**config.mk**
```make
export PLATFORM = asap7
export DESIGN_NAME = request_issuer_flat
export DESIGN_NICKNAME = d
export VERILOG_FILES = /design/src/rtl/arb_pkg.sv /design/src/rtl/request_issuer_if.sv /design/src/rtl/request_issuer_pending_counter.sv /design/src/rtl/request_issuer.sv /design/src/flat_wrapper.sv
export SDC_FILE = /design/constraint.sdc
export NUM_CORES = 1
export LEC_CHECK = 0
export ABC_AREA = 1
export BUFFER_PORTS_ARGS = -buffer_cell BUFx4_ASAP7_75t_R
export CELL_PAD_IN_SITES_DETAIL_PLACEMENT = 2
export CELL_PAD_IN_SITES_GLOBAL_PLACEMENT = 2
export CORE_MARGIN = 1
export CORE_UTILIZATION = 40
export CORNER = BC
export CTS_CLUSTER_SIZE = 14
export DETAILED_ROUTE_END_ITERATION = 8
export HOLD_SLACK_MARGIN = 12.0
export PLACE_DENSITY_LB_ADDON = 0.05
export SLEW_MARGIN = 20
export SYNTH_ARGS = -nofsm -noshare
export SYNTH_HDL_FRONTEND = slang
export SYNTH_SLANG_ARGS = --single-unit
export TNS_END_PERCENT = 10
```
**constraint.sdc**
```tcl
# times in ps, capacitances in fF
create_clock -name clk -period 260 [get_ports clk]
set_clock_uncertainty 10 [all_clocks]
set_input_delay 13 -clock clk [delete_from_list [all_inputs] [get_ports clk]]
set_output_delay 13 -clock clk [all_outputs]
set_load 0.5 [all_outputs]
```
**src/rtl/arb_pkg.sv**
```systemverilog
// Shared definitions for the request issuer: line count, service FSM encoding,
// default service slice length and small one-hot helpers.
package arb_pkg;

    localparam int NUM_LINES            = 4;
    localparam int LINE_W               = 2;
    localparam int DEFAULT_SLICE_CYCLES = 150_000_000;

    typedef logic [LINE_W-1:0]    line_t;
    typedef logic [NUM_LINES-1:0] line_mask_t;

    typedef enum logic [1:0] {
        ST_IDLE  = 2'd0,
        ST_SERVE = 2'd1,
        ST_DONE  = 2'd2
    } state_t;

    function automatic logic is_one_hot(input line_mask_t m);
        return (m != '0) && ((m & (m - line_mask_t'(1))) == '0);
    endfunction

    function automatic line_t mask_to_line(input line_mask_t m);
        line_t idx = '0;
        for (int i = 0; i < NUM_LINES; i++) begin
            if (m[i]) idx = line_t'(i);
        end
        return idx;
    endfunction

    function automatic line_mask_t line_to_mask(input line_t l);
        return line_mask_t'(1) << l;
    endfunction

endpackage

```
**src/rtl/request_issuer_if.sv**
```systemverilog
// Job/arbiter/status bundle of the request issuer; the issuer is the slave,
// the surrounding system (arbiter, job sources, status readout) the master.
interface request_issuer_if #(
    parameter int DEPTH_W = 3
);
    import arb_pkg::*;

    line_mask_t         job_push;
    line_mask_t         grant_in;
    line_mask_t         request_queue;
    line_mask_t         service_led;
    line_mask_t         job_done;
    line_mask_t         overflow;
    line_t              pend_sel;
    logic [DEPTH_W-1:0] pend_count;

    modport master (
        output job_push, grant_in, pend_sel,
        input  request_queue, service_led, job_done, overflow, pend_count
    );

    modport slave (
        input  job_push, grant_in, pend_sel,
        output request_queue, service_led, job_done, overflow, pend_count
    );

endinterface

```
**src/rtl/request_issuer_pending_counter.sv**
```systemverilog
// Saturating per-line pending-job counter with a sticky overflow flag that
// records any push attempted while the counter is full.
module pending_counter #(
    parameter int DEPTH_W = 3
) (
    input  logic               clk,
    input  logic               reset,
    input  logic               inc,
    input  logic               dec,
    output logic [DEPTH_W-1:0] count,
    output logic               overflow
);

    localparam logic [DEPTH_W-1:0] COUNT_MAX = '1;

    // NOTE: sequential state uses non-blocking assignments so every register
    // samples pre-edge values regardless of process evaluation order.
    always_ff @(posedge clk or posedge reset) begin
        if (reset) begin
            count    <= '0;
            overflow <= 1'b0;
        end else if (inc && !dec) begin
            if (count == COUNT_MAX) overflow <= 1'b1;
            else                    count    <= count + DEPTH_W'(1);
        end else if (dec && !inc && count != '0) begin
            count <= count - DEPTH_W'(1);
        end
    end

endmodule

```
**src/rtl/request_issuer.sv**
```systemverilog
// Request issuer: per-line pending job counters feeding an arbiter, plus a
// service FSM that holds a granted line for one time slice and retires a job.
module request_issuer
    import arb_pkg::*;
#(
    parameter int SLICE_CYCLES = DEFAULT_SLICE_CYCLES,
    parameter int DEPTH_W      = 3
) (
    input  logic            clk,
    input  logic            reset,
    request_issuer_if.slave bus
);

    localparam int                 SLICE_W    = $clog2(SLICE_CYCLES);
    localparam logic [SLICE_W-1:0] SLICE_LAST = SLICE_W'(SLICE_CYCLES - 1);

    state_t             state, state_nxt;
    line_t              line_q, line_nxt;
    logic [SLICE_W-1:0] slice_q, slice_nxt;

    logic [DEPTH_W-1:0] count [NUM_LINES];
    line_mask_t         ovf;
    line_mask_t         pending;
    line_mask_t         done_mask;
    line_t              grant_line;

    for (genvar i = 0; i < NUM_LINES; i++) begin : g_line
        pending_counter #(.DEPTH_W(DEPTH_W)) u_cnt (
            .clk      (clk),
            .reset    (reset),
            .inc      (bus.job_push[i]),
            .dec      (done_mask[i]),
            .count    (count[i]),
            .overflow (ovf[i])
        );
        assign pending[i] = (count[i] != '0);
    end

    assign grant_line = mask_to_line(bus.grant_in);

    always_ff @(posedge clk or posedge reset) begin
        if (reset) begin
            state   <= ST_IDLE;
            line_q  <= '0;
            slice_q <= '0;
        end else begin
            state   <= state_nxt;
            line_q  <= line_nxt;
            slice_q <= slice_nxt;
        end
    end

    // NOTE: every output of this block gets a default first, so no path
    // through the case can leave a signal unassigned and infer a latch.
    always_comb begin
        state_nxt = state;
        line_nxt  = line_q;
        slice_nxt = slice_q;
        case (state)
            ST_IDLE: begin
                if (is_one_hot(bus.grant_in) && pending[grant_line]) begin
                    state_nxt = ST_SERVE;
                    line_nxt  = grant_line;
                    slice_nxt = '0;
                end
            end
            ST_SERVE: begin
                // Losing the grant aborts the slice; the job stays pending.
                if (!bus.grant_in[line_q])   state_nxt = ST_IDLE;
                else if (slice_q == SLICE_LAST) state_nxt = ST_DONE;
                else                         slice_nxt = slice_q + SLICE_W'(1);
            end
            ST_DONE:  state_nxt = ST_IDLE;
            default:  state_nxt = ST_IDLE;
        endcase
    end

    assign done_mask = (state == ST_DONE) ? line_to_mask(line_q) : '0;

    assign bus.request_queue = pending;
    assign bus.job_done      = done_mask;
    assign bus.overflow      = ovf;
    assign bus.service_led   = (state == ST_SERVE || state == ST_DONE)
                             ? line_to_mask(line_q) : '0;
    assign bus.pend_count    = count[bus.pend_sel];

endmodule

```
**src/flat_wrapper.sv**
```systemverilog
// flat-port wrapper written by rule: the top's interface ports become plain ports
module request_issuer_flat import arb_pkg::*;
#(
    parameter int SLICE_CYCLES = DEFAULT_SLICE_CYCLES,
    parameter int DEPTH_W      = 3
)
  (clk, reset, bus_job_push, bus_grant_in, bus_pend_sel, bus_request_queue, bus_service_led, bus_job_done, bus_overflow, bus_pend_count);
  request_issuer_if #(.DEPTH_W(DEPTH_W)) bus_i ();
  input  logic clk;
  input  logic reset;
  input wire logic [$bits(bus_i.job_push)-1:0] bus_job_push;
  input wire logic [$bits(bus_i.grant_in)-1:0] bus_grant_in;
  input wire logic [$bits(bus_i.pend_sel)-1:0] bus_pend_sel;
  output wire logic [$bits(bus_i.request_queue)-1:0] bus_request_queue;
  output wire logic [$bits(bus_i.service_led)-1:0] bus_service_led;
  output wire logic [$bits(bus_i.job_done)-1:0] bus_job_done;
  output wire logic [$bits(bus_i.overflow)-1:0] bus_overflow;
  output wire logic [$bits(bus_i.pend_count)-1:0] bus_pend_count;
  assign bus_i.job_push = bus_job_push;
  assign bus_i.grant_in = bus_grant_in;
  assign bus_i.pend_sel = bus_pend_sel;
  assign bus_request_queue = bus_i.request_queue;
  assign bus_service_led = bus_i.service_led;
  assign bus_job_done = bus_i.job_done;
  assign bus_overflow = bus_i.overflow;
  assign bus_pend_count = bus_i.pend_count;
  request_issuer #(.SLICE_CYCLES(SLICE_CYCLES), .DEPTH_W(DEPTH_W)) u_core (.clk(clk), .reset(reset), .bus(bus_i));
endmodule
```
[Word-level counts from Yosys, hierarchy flattened]
Cells that the tools add are included.
Word-level totals
  register bits: 48
  output and inout port bits: 19
  word-level logic and storage cells: 120
Cells by class
  add/sub/neg operators: 10
  $lt $le $gt $ge: 3
  eq/ne operators: 15
  shifts and indexed selects: 1
  multiplexer cells: 32
  bitwise operators: 2
  reduce and logical (&&, ||, !) cells: 46
Operators with widths (number)
  $mux 28: 3
  $pmux 28 s2: 1
  $mux 3: 14
  $add 28x1->28 const B: 1
  $eq 28x28->1 const B: 1
  $reduce_and 2->1: 10
  $logic_and 1x1->1: 14
  $add 3x1->3 const B: 4
  $eq 3x3->1 const B: 4
  $reduce_bool 3->1: 4
  $sub 3x1->3 const B: 4
  $mux 2: 5
  $ne 2x2->1 const B: 5
  $reduce_bool 2->1: 5
  $logic_not 1->1: 8
  $mux 4: 2
  $bmux 3 s2: 1
  $lt 2x3->1 const B: 2
  $and 4x4->4: 1
  $bmux 1 s2: 2
  $logic_not 4->1: 1
  $ne 2x1->1 const B: 2
  $pmux 2 s2: 1
  $reduce_and 4->1: 1
  other kinds (11): 13

[Longest topological paths before layout]
Gate-level depths: netlist of run 1.
  depth in word-level cells: 8
  gate-level depth with buffers: 12
  depth with buffers taken out: 9

[Hierarchy]
From an unflattened synthesis of run 1, not the netlist that was laid out.
Unflattened totals
  cells, all modules: 522
  area total of the unflattened synthesis: 63.000 µm²
By module, submodules not included
  request_issuer: instances 1, cells an instance 382, area an instance 43.930 µm², seq. area each 12.131 µm²
  pending_counter: instances 4, cells an instance 35, area an instance 4.768 µm², seq. area each 1.516 µm²

[Worst setup path after synthesis of run 1]
OpenSTA, ideal clock, no wires.
  kind: reg-to-reg
  start: reg u_core.state[1]
  end: reg u_core.slice_q[13]
  data arrival time: 190.3 ps
  data required time: 235.1 ps
  slack: 44.8 ps
  cell stages (with the launch flop): 11
  path buffers: 2
  period minus slack after synthesis: 215.2 ps
  cells stage by stage: DFFASRHQNx1 -> INVx2 -> NOR2x2 -> OAI21x1 -> INVx1 -> OAI21x1 -> OAI21x1 -> BUFx6f -> BUFx12f -> NAND2x2 -> NAND2x1
Between the ends
  longest elaborated chain between the ends: 3
  elaborated cells between the ends (all ways): 8
  those cells by class: 4 x eq/ne; 1 x mux; 3 x reduce/logical
Ends and longest elaborated chain
  start, declared: RTL line request_issuer.sv:17  | state_t state, state_nxt;
  start signal, assigned: RTL line request_issuer.sv:47  | state <= state_nxt;
  $eq 2x1->1 / $logic_not 2->1 (equally long branches): RTL line request_issuer.sv:59  | case (state)
  $ne 2x1->1 (no line) (tied with other cells)
  $reduce_and 4->1 (no line)
  end signal, assigned: RTL line request_issuer.sv:49  | slice_q <= slice_nxt;
  end, declared: RTL line request_issuer.sv:19  | logic [SLICE_W-1:0] slice_q, slice_nxt;
Parallel ways exist; a longest one is shown, timed or not.
A chain may end at the register's enable or synchronous reset.

[Worst setup path after layout of run 1]
  start: reg u_core.state[1]
  end: out bus_service_led[1]
Between the ends
  longest elaborated chain between the ends: 3
  elaborated cells between the ends (all ways): 4
  those cells by class: 2 x eq/ne; 1 x mux; 1 x reduce/logical
Ends and longest elaborated chain
  $eq 2x1->1 / $eq 2x2->1 (equally long branches): RTL line request_issuer.sv:83  | assign bus.service_led = (state == ST_SERVE || state == ST_DONE)
  $logic_or 1x1->1 (*): RTL line request_issuer.sv:83
  $mux 4 (*): RTL line request_issuer.sv:84  | ? line_to_mask(line_q) : '0;
  end, declared: RTL line flat_wrapper.sv:15  | output wire logic [$bits(bus_i.service_led)-1:0] bus_service_led;
Every way passes the cells marked *; elsewhere a longest branch is shown, timed or not.

==> run metrics, run 1 <==
status finished, final reports clean; instance count of the mapped netlist 557; Worst R2R End u_core.slice_q[3]; Diodes inserted 0; clock share of power between 10% and 20%; Gate power share 60.3%; Worst R2R Start u_core.g_line[0].u_cnt.count[1]; Buf/Inv on CP 3; final setup fails 0; register area share after synthesis between 20 and 30%; P_leak roughly 40 nW; global placer's final weighted congestion 0.5642; Die Height about 15 um; Worst-Skew Late Latency approximately 45 ps; Final Hold Fails 0; Worst path max stage delay roughly 54 ps; Area growth syn-to-layout 13.41%; sequential power share 28.4%; via count 4576; post-synthesis register bit count 48; worst vdd ir 0.003976 V; WL/cell 2.004 um; count of different cell masters after synthesis 31; Crit path required time 237 ps; vias in the first global route 4721; total grt overflow 0; first-pass GRT wire length 2400 um; syn_area_per_cell 0.1173 sq um; CP dominant cell by count INVx2; crit share post-route 93.29%; unrepaired setup endpoints after global routing false; Post-Syn Area 65.35 sq um; power per cell area 16950 nW/um^2; post-placement cell count 712; Pint roughly 620 uW; NumNets Final 663; max-cap violations 0; largest net degree at the start of global routing 49; critical path class flop to output pin; TNS Setup 0 ps; Worst Tran Pin Value around 110 ps; Worst-path clk slew around 20 ps; Slew headroom 64.54%; count leader, synth NAND2x1; delay-heaviest family, CP simple AND/OR/NAND/NOR gates; Clock Tree Buf Depth 2; Port-buffer cells 30; antenna viol nets, final 0; initial cell density of the core 40.41%; setup slack, reg-to-reg 27 ps; CTS tree built; most common library cells after synthesis NAND2x1 (153), NOR2x1 (89), INVx1 (67); drt initial violations between 70 and 80; Crit. path cell count 6; sw frac between 50% and 60%; Non-Filler Instances 744; R2R depth 9; Pwr Total 1.256 mW; crit path cell chain INVx2, NOR2x2, INVx2, NAND2x1, AND3x1, BUFx4; CTS root buf BUFx4; fmax between 4 and 5 GHz; fraction of layout cells with a size suffix above 1 22.00%; drt via density 6.151; final WL 1491 um; drc violations 0; hold crit path type primary input to flop; Ports 31; minimum clock period 242.6 ps; Horiz. Die Dim roughly 15 um; H-Tree Depth 2; startpoint types flop; CTS Buf Count 5; Ys Warns 1; Post-Place Setup Slack approximately 29 ps; CP max FO 9; Slew Limit Fails 0; Sw Pwr 634.6 uW; Async SR Flop Fraction 100.0%; core area 161.7 sq um; top_reg_cell synth DFFASRHQNx1; dominant cells by area after synthesis DFFASRHQNx1 (28%), NAND2x1 (20%), NOR2x1 (12%); layout filler cell count ~1200; crit end category output pin; placement row count 47; GR Util All Layers 8.859%; CP endpoint bus_service_led[1]; Synth top area share 27.84%; critical path arrival around 220 ps; clock sink total 48; CP startpoint u_core.state[1]; post-route setup slack 17.44 ps; die area 218.5 sq um; Pre-antenna DRT Iters 4; detailed placer's ending HPWL 1163 um; CP max-delay cell DFFASRHQNx1; cell taking the most area after synthesis DFFASRHQNx1
## cell type report
cell class	count	area [sq um]	area share, %
multi-input cells	409	41.12	55.48
tie cells	48	2.100	2.833
clock buffers	5	0.5103	0.6886
clock inverters	1	0.07290	0.09837
flip-flops and latches	48	18.20	24.55
repair buffers	66	6.051	8.164
well taps	94	2.741	3.699
inverters	73	3.324	4.486
## registers in the layout, summed over array words and instances (netlist names)
register                      count
u_core.slice_q                   28
u_core.g_line.u_cnt.count        12
u_core.g_line.u_cnt.overflow      4
u_core.line_q                     2
u_core.state                      2
## worst min path at each step
stage                                          from                         endpoint  slack, ps  cells after the start
floorplan                           bus_grant_in[3]                 u_core.line_q[1]          8                      2
global placement    u_core.g_line[0].u_cnt.overflow  u_core.g_line[0].u_cnt.overflow         27                      1
detailed placement  u_core.g_line[2].u_cnt.overflow  u_core.g_line[2].u_cnt.overflow         28                      1
CTS                                 bus_job_push[1]  u_core.g_line[1].u_cnt.count[2]         13                      5
global route                        bus_job_push[1]  u_core.g_line[1].u_cnt.count[2]         14                      5
finish                              bus_job_push[1]  u_core.g_line[1].u_cnt.count[2]         15                      5
## logic make-up (layout without fill, tap and decap cells)
group / count (synthesis) / in the layout / share of synthesized area (%)
AO/OA/AOI/OAI: 74 / 74 / 12.58
XOR/XNOR: 11 / 11 / 2.722
buffers and inverters: 99 / 145 / 9.170
flip-flops: 48 / 48 / 27.84
other: 1 / 48 / 0.06693
AND/OR/NAND/NOR: 324 / 324 / 47.61
## power by group through the flow
stage / logic [mW] / clock network [mW] / registers [mW]
after floorplan: 0.677 / 0 / 0.334
after global placement: 0.726 / 0 / 0.365
after detailed placement: 0.734 / 0 / 0.366
after CTS: 0.753 / 0.145 / 0.359
after global routing: 0.797 / 0.153 / 0.361
final: 0.758 / 0.142 / 0.356
## metal layers
layer,vias to the layer above,global-route usage (%),wire length (um)
M2,2624,18.23,562
M6,0,0,0
M5,0,1.556,24
M1,1831,-,-
M3,100,20.93,849
M7,-,0,0
M4,21,1.569,54
## through the flow
stage               utilization [%]  area (sq um)  hold slack, ps
finish                        45.83         74.11           15.35
floorplan                         -         67.40           7.603
CTS                           45.66         73.85           13.39
detailed placement            44.26         71.57           27.62
global placement              44.26         71.57           26.88
global route                  45.83         74.11           14.33
## worst register-to-register path: stages (launching register included)
cell and delay [ps]:
DFFASRHQNx1 55, AND2x2 29, NAND2x2 15, NOR2x1 12, NOR2x1 12, OAI21x1 9
OAI21x1 26, BUFx6f 25, NAND2x1 20, NAND2x2 9
## cell usage in the layout, fill, tap and decap left out
cell,instances
OA21x2,9
NOR2x1,89
AND4x1,3
OAI21x1,28
AOI21x1,18
AND5x1,1
BUFx2,23
NAND2x1,153
AND3x1,19
AND2x2,12
INVx3,1
XOR2x2,8
DFFASRHQNx1,48
NOR2x2,5
OA31x2,1
NAND2x2,25
AO21x1,17
INVx1,66
OR2x2,1
NAND3x1,10
TIEHIx1,48
BUFx3,10
OR4x1,3
XNOR2x2,2
XNOR2x1,1
OR5x1,1
INVx4,1
BUFx6f,3
NOR3x1,2
INVx2,6
BUFx4,35
AO31x2,1
## repair_timing
item                       in CTS  in global routing
hold buffers                   23                  0
setup endpoints to repair       4                  4
setup buffers                   0                  3
gates resized for setup         1                  0
hold endpoints to repair       66                  0
gates cloned                    0                  0
pin swaps                       0                  0
No activity file was read; power rests on OpenSTA's default activity.
==> run 2, diff against run 1 <==
ABC_AREA = default   (was 1)
==> run metrics, run 2 <==
status finished, final reports clean; largest net degree at the start of global routing 49; minimum clock period 252.8 ps; Crit path required time 281 ps; commonest cells after routing, fill and taps aside DFFASRHQNx1 (48), TIEHIx1 (48), INVx1 (45); power per cell area 16340 nW/um^2; total grt overflow 0; Ports 31; Worst R2R End u_core.slice_q[5]; R2R depth 7; count of different cell masters after synthesis 33; hold crit path type primary input to flop; drt initial violations 78; Synth top area share 37.24%; drc violations 0; Post-Place Setup Slack 8.756 ps; worst vdd ir ~0.0077 V; register area share after synthesis 37.24%; GR Util All Layers 7.963%; first-pass GRT wire length 1763 um; crit path cell chain OR4x1, OR4x1, OR4x2, AOI22x1, BUFx3, AO21x1, OA21x2; max-cap violations 0; CTS tree built; critical path arrival 274 ps; CTS root buf BUFx4; post-CTS setup buffers 0; CP endpoint u_core.slice_q[5]; max FFs per register 28; clock sink total 48; Worst-Skew Late Latency 44 ps; Slew Limit Fails 0; Post-Syn Area 48.86 sq um; die area between 150 and 200 sq um; Pre-antenna DRT Iters 4; placement row count 40; post-synthesis register bit count 48; via count 3777; most flop-heavy register u_core.slice_q; placed cell areas 56.85 sq um; CP startpoint u_core.slice_q[23]; final setup fails 0; Port-buffer cells 30; post-layout instance area 59.11 sq um; CTS Buf Count 5; most common library cells after synthesis DFFASRHQNx1 (48), INVx1 (45), AO21x1 (29), OAI21x1 (29), BUFx2 (27); cell taking the most area after synthesis DFFASRHQNx1; Async SR Flop Fraction 100.0%; Horiz. Die Dim between 10 and 15 um; H-Tree Depth 2; count leader, synth DFFASRHQNx1; fraction of layout cells with a size suffix above 1 31.89%; antenna viol nets, final 0; syn_area_per_cell 0.1286 sq um; core area around 120 sq um; CP max FO 13; startpoint types flop; P_leak between 30 and 40 nW; detailed placer's ending HPWL 799.8 um; Worst-path clk slew 21 ps; Area growth syn-to-layout 20.98%; CP max-delay cell DFFASRHQNx1; Die Height 13.05 um; Final Hold Fails 0; instance count of the mapped netlist 380; Diodes inserted 0; Worst Tran Pin Value between 100 and 150 ps; crit share post-route 97.23%; WL/cell roughly 1.9 um; Layout Utilization 49.68%; NumNets Final 497; setup slack, reg-to-reg 7 ps; fmax 3.956 GHz; top_reg_cell synth DFFASRHQNx1; Regs by FF count u_core.slice_q: 28 flops, u_core.g_line.u_cnt.count: 12 flops, u_core.g_line.u_cnt.overflow: 4 flops; Worst path max stage delay 51 ps; final WL 1061 um; Ys Warns 1; unrepaired setup endpoints after global routing false; Slew headroom 65.34%; Clock Tree Buf Depth 2; drt via density 6.673; post-route setup slack 7.197 ps; critical path class flop to flop; Worst R2R Start u_core.slice_q[23]; CP dominant cell by count OR4x1; TNS Setup 0 ps; global placer's final weighted congestion 0.5292; initial cell density of the core 41.07%; crit end category flop; dominant cells by area after synthesis DFFASRHQNx1 (37%), OAI21x1 (6.9%), OR4x1 (5.4%); vias in the first global route 3822
run 2: cell types whose count changed in the layout (fill, tap and decap cells not counted), sizes merged, moves of 11 or more:
cell and delta:
AO21 +15, BUF +22, INV -27, NAND2 -150
NOR2 -84, OA21 +11, OA211 +13, OR2 +12
OR3 +23, OR4 +24
run 2: worst min-delay path by stage:
stage,to,slack [ps],startpoint,cells after the start
finish,u_core.state[1],13,bus_grant_in[0],5
global route,u_core.state[1],15,bus_grant_in[0],5
CTS,u_core.state[1],12,bus_grant_in[0],5
detailed placement,u_core.g_line[3].u_cnt.overflow,27,u_core.g_line[3].u_cnt.overflow,1
global placement,u_core.g_line[1].u_cnt.overflow,27,u_core.g_line[1].u_cnt.overflow,1
floorplan,u_core.g_line[2].u_cnt.count[1],17,bus_job_push[2],2
run 2: where the power goes:
part | switching [mW] | leakage, nW | internal [mW]
registers | 0.0412 | 5.37 | 0.266
logic | 0.262 | 27.0 | 0.221
clock network | 0.0926 | 0.734 | 0.0830
run 2: logic make-up after synthesis:
logic type	after synthesis	synth area share, %
simple gates	130	25.54
compound gates	118	26.62
buf+inv	81	9.848
flops	48	37.24
xor+xnor	2	0.6565
other cells	1	0.08953
run 2: layer usage:
metal	wire [um]	global-route usage, %	up-vias
M1	-	-	1475
M2	397	16.56	2151
M3	589	18.25	126
M4	51	1.810	25
M5	22	1.721	0
M6	0	0	0
M7	0	0	-
run 2: final cells by class:
class | instances | area (sq um)
fill | 834 | 59.87
multi-input combinational | 250 | 25.81
sequential | 48 | 18.20
timing repair buffer | 86 | 7.698
tap | 80 | 2.333
tie | 48 | 2.100
inverter | 46 | 2.041
clock buffer | 7 | 0.8602
clock inverter | 1 | 0.07290
run 2: repair_timing:
item	in CTS	in global routing
hold endpoints to repair	65	0
resized for setup	0	1
hold buffers	18	0
endpoints found under the setup margin	0	2
run 2: per-stage QoR:
stage	total power [mW]	std cells	hold slack (ps)
floorplan	0.6936	427	16.92
global placement	0.7815	540	27.04
detailed placement	0.7855	540	27.28
CTS	0.9705	566	12.07
global route	1.004	566	14.54
finish	0.9655	566	12.69
run 2: worst max-delay path, delay by kind of cell, from the launching register on:
family	cells	cell delay, ps
flip-flops	1	51
AO/OA/AOI/OAI	3	52
buffers and inverters	1	27
AND/OR/NAND/NOR	3	98
==> run 3, diff against run 2 <==
--- a/config.mk
+++ b/config.mk
@@ -16,2 +16,3 @@
 export HOLD_SLACK_MARGIN = 12.0
+export MAX_ROUTING_LAYER = M5
 export PLACE_DENSITY_LB_ADDON = 0.05
==> constraint.sdc (replaced) <==
# times in ps, capacitances in fF
create_clock -name clk -period 260 [get_ports clk]
set_clock_uncertainty 10 [all_clocks]
set_input_delay 52 -clock clk [delete_from_list [all_inputs] [get_ports clk]]
set_output_delay 52 -clock clk [all_outputs]
set_load 0.5 [all_outputs]
==> run metrics, run 3 (synthesized netlist as in run 2, its figures left out) <==
status finished, final reports clean; fraction of layout cells with a size suffix above 1 30.59%; CTS Hold Bufs 0; critical path arrival 278 ps; Clock Tree Buf Depth 2; drc violations 0; startpoint types flop; most flop-heavy register u_core.slice_q; Regs by FF count u_core.slice_q: 28 flops, u_core.g_line.u_cnt.count: 12 flops, u_core.g_line.u_cnt.overflow: 4 flops; placed cell areas 57.23 sq um; CTS tree built; max FFs per register 28; post-placement cell count between 500 and 600; CTS Buf Count 5; Non-Filler Instances 554; worst vdd ir just under 0.008 V; Horiz. Die Dim between 10 and 15 um; CP dominant cell by count OR4x1; H-Tree Depth 2; first-pass GRT wire length roughly 1700 um; Diodes inserted 0; Final Hold Fails 0; commonest cells after routing, fill and taps aside DFFASRHQNx1 (48), TIEHIx1 (48), INVx1 (45); worst hold start u_core.g_line[0].u_cnt.overflow; NumNets Final 485; hold crit path type flop to flop; final WL a little over 1000 um; drt via density roughly 6.6; vias in the first global route 3673; detailed placer's ending HPWL 792.7 um; Hold Path Depth 1; critical path class flop to flop; Die Height 13.05 um; Crit path required time 282 ps; minimum clock period between 200 and 300 ps; layout filler cell count 835; global placer's final weighted congestion 0.5483; Worst-Skew Late Latency 45 ps; CTS root buf BUFx4; crit share post-route slightly below 100%; clock sink total 48; core area 119.0 sq um; max-cap violations 0; CP startpoint u_core.slice_q[23]; Worst path max stage delay 46 ps; fmax 3.899 GHz; post-layout instance area 58.42 sq um; drt initial violations 69; initial cell density of the core between 40% and 50%; Area growth syn-to-layout 19.58%; via count 3652; placement row count 40; setup slack, reg-to-reg 4 ps; Pre-antenna DRT Iters 4; WL/cell ~1.9 um; Worst R2R End u_core.slice_q[12]; total grt overflow 0; crit end category flop; Ports 31; crit path cell chain OR4x1, OR4x1, OR4x2, AOI22x1, INVx2, AO21x2, NAND2x2; Slew Limit Fails 0; storage element area 18.20 sq um; power per cell area 16400 nW/um^2; Worst Tran Pin Value 109.6 ps; antenna viol nets, final 0; R2R depth 7; Port-buffer cells 30; unrepaired setup endpoints after global routing true; Worst R2R Start u_core.slice_q[23]; final setup fails 0; Hold Path Sink u_core.g_line[0].u_cnt.overflow; Pwr Total 958.0 uW; CP max-delay cell DFFASRHQNx1; die area 170.3 sq um; GR Util All Layers about 10%; CP max FO 11; largest net degree at the start of global routing slightly below 50; Worst-path clk slew between 20 and 25 ps; P_leak between 30 and 40 nW; Slew headroom 65.76%; multi-input combinational cell area 25.88 sq um
## run 3: layout make-up
class	instances	share of cell area [%]
Multi-Input combinational cell	250	44.30
Sequential cell	48	31.15
Timing Repair Buffer	74	12.03
Tap cell	80	3.993
Tie cell	48	3.594
Inverter	46	3.469
Clock buffer	6	1.173
Clock inverter	2	0.2995
## run 3: metrics by stage
stage / utilization [%] / worst slack [ps] / hold slack, ps / TNS [ps]
after floorplan: - / 1.544 / 25.90 / 0
after global placement: 48.10 / 6.677 / 26.93 / 0
after detailed placement: 48.10 / 3.896 / 27.17 / 0
after CTS: 48.90 / -1.952 / 27.61 / -1.952
after global routing: 49.11 / -1.569 / 28.88 / -2.609
final: 49.11 / 3.508 / 27.32 / 0
## run 3: what timing repair did
item / 4_1_cts / 5_1_grt
setup buffers: 1 / 2
resized for setup: 0 / 2
endpoints found under the setup margin: 2 / 10
## run 3: routing by layer
layer	GRT usage, %	vias to the layer above	wire length [um]
M1	-	1451	-
M2	16.27	2074	402
M3	17.89	107	573
M4	1.762	20	45
M5	1.623	0	17
M6	-	0	0
M7	-	-	0
## run 3: power by group
part	leakage (nW)	total [mW]	internal (mW)	switching, mW
logic	27.2	0.493	0.224	0.270
registers	5.37	0.298	0.266	0.0324
clock network	0.663	0.167	0.0690	0.0975
total	33.3	0.958	0.559	0.399
## run 3: worst max path at each step
stage | slack (ps) | cells after the start | end
CTS | -2 | 5 | bus_job_done[1]
finish | 4 | 7 | u_core.slice_q[12]
floorplan | 2 | 8 | u_core.slice_q[23]
global placement | 7 | 7 | u_core.slice_q[15]
detailed placement | 4 | 7 | u_core.slice_q[8]
global route | -2 | 7 | u_core.slice_q[12]
## run 3: critical path: cells and delay by family (launching register included)
family,cells,cell delay [ps]
flops,1,46
buf+inv,1,23
simple gates,4,117
compound gates,2,47
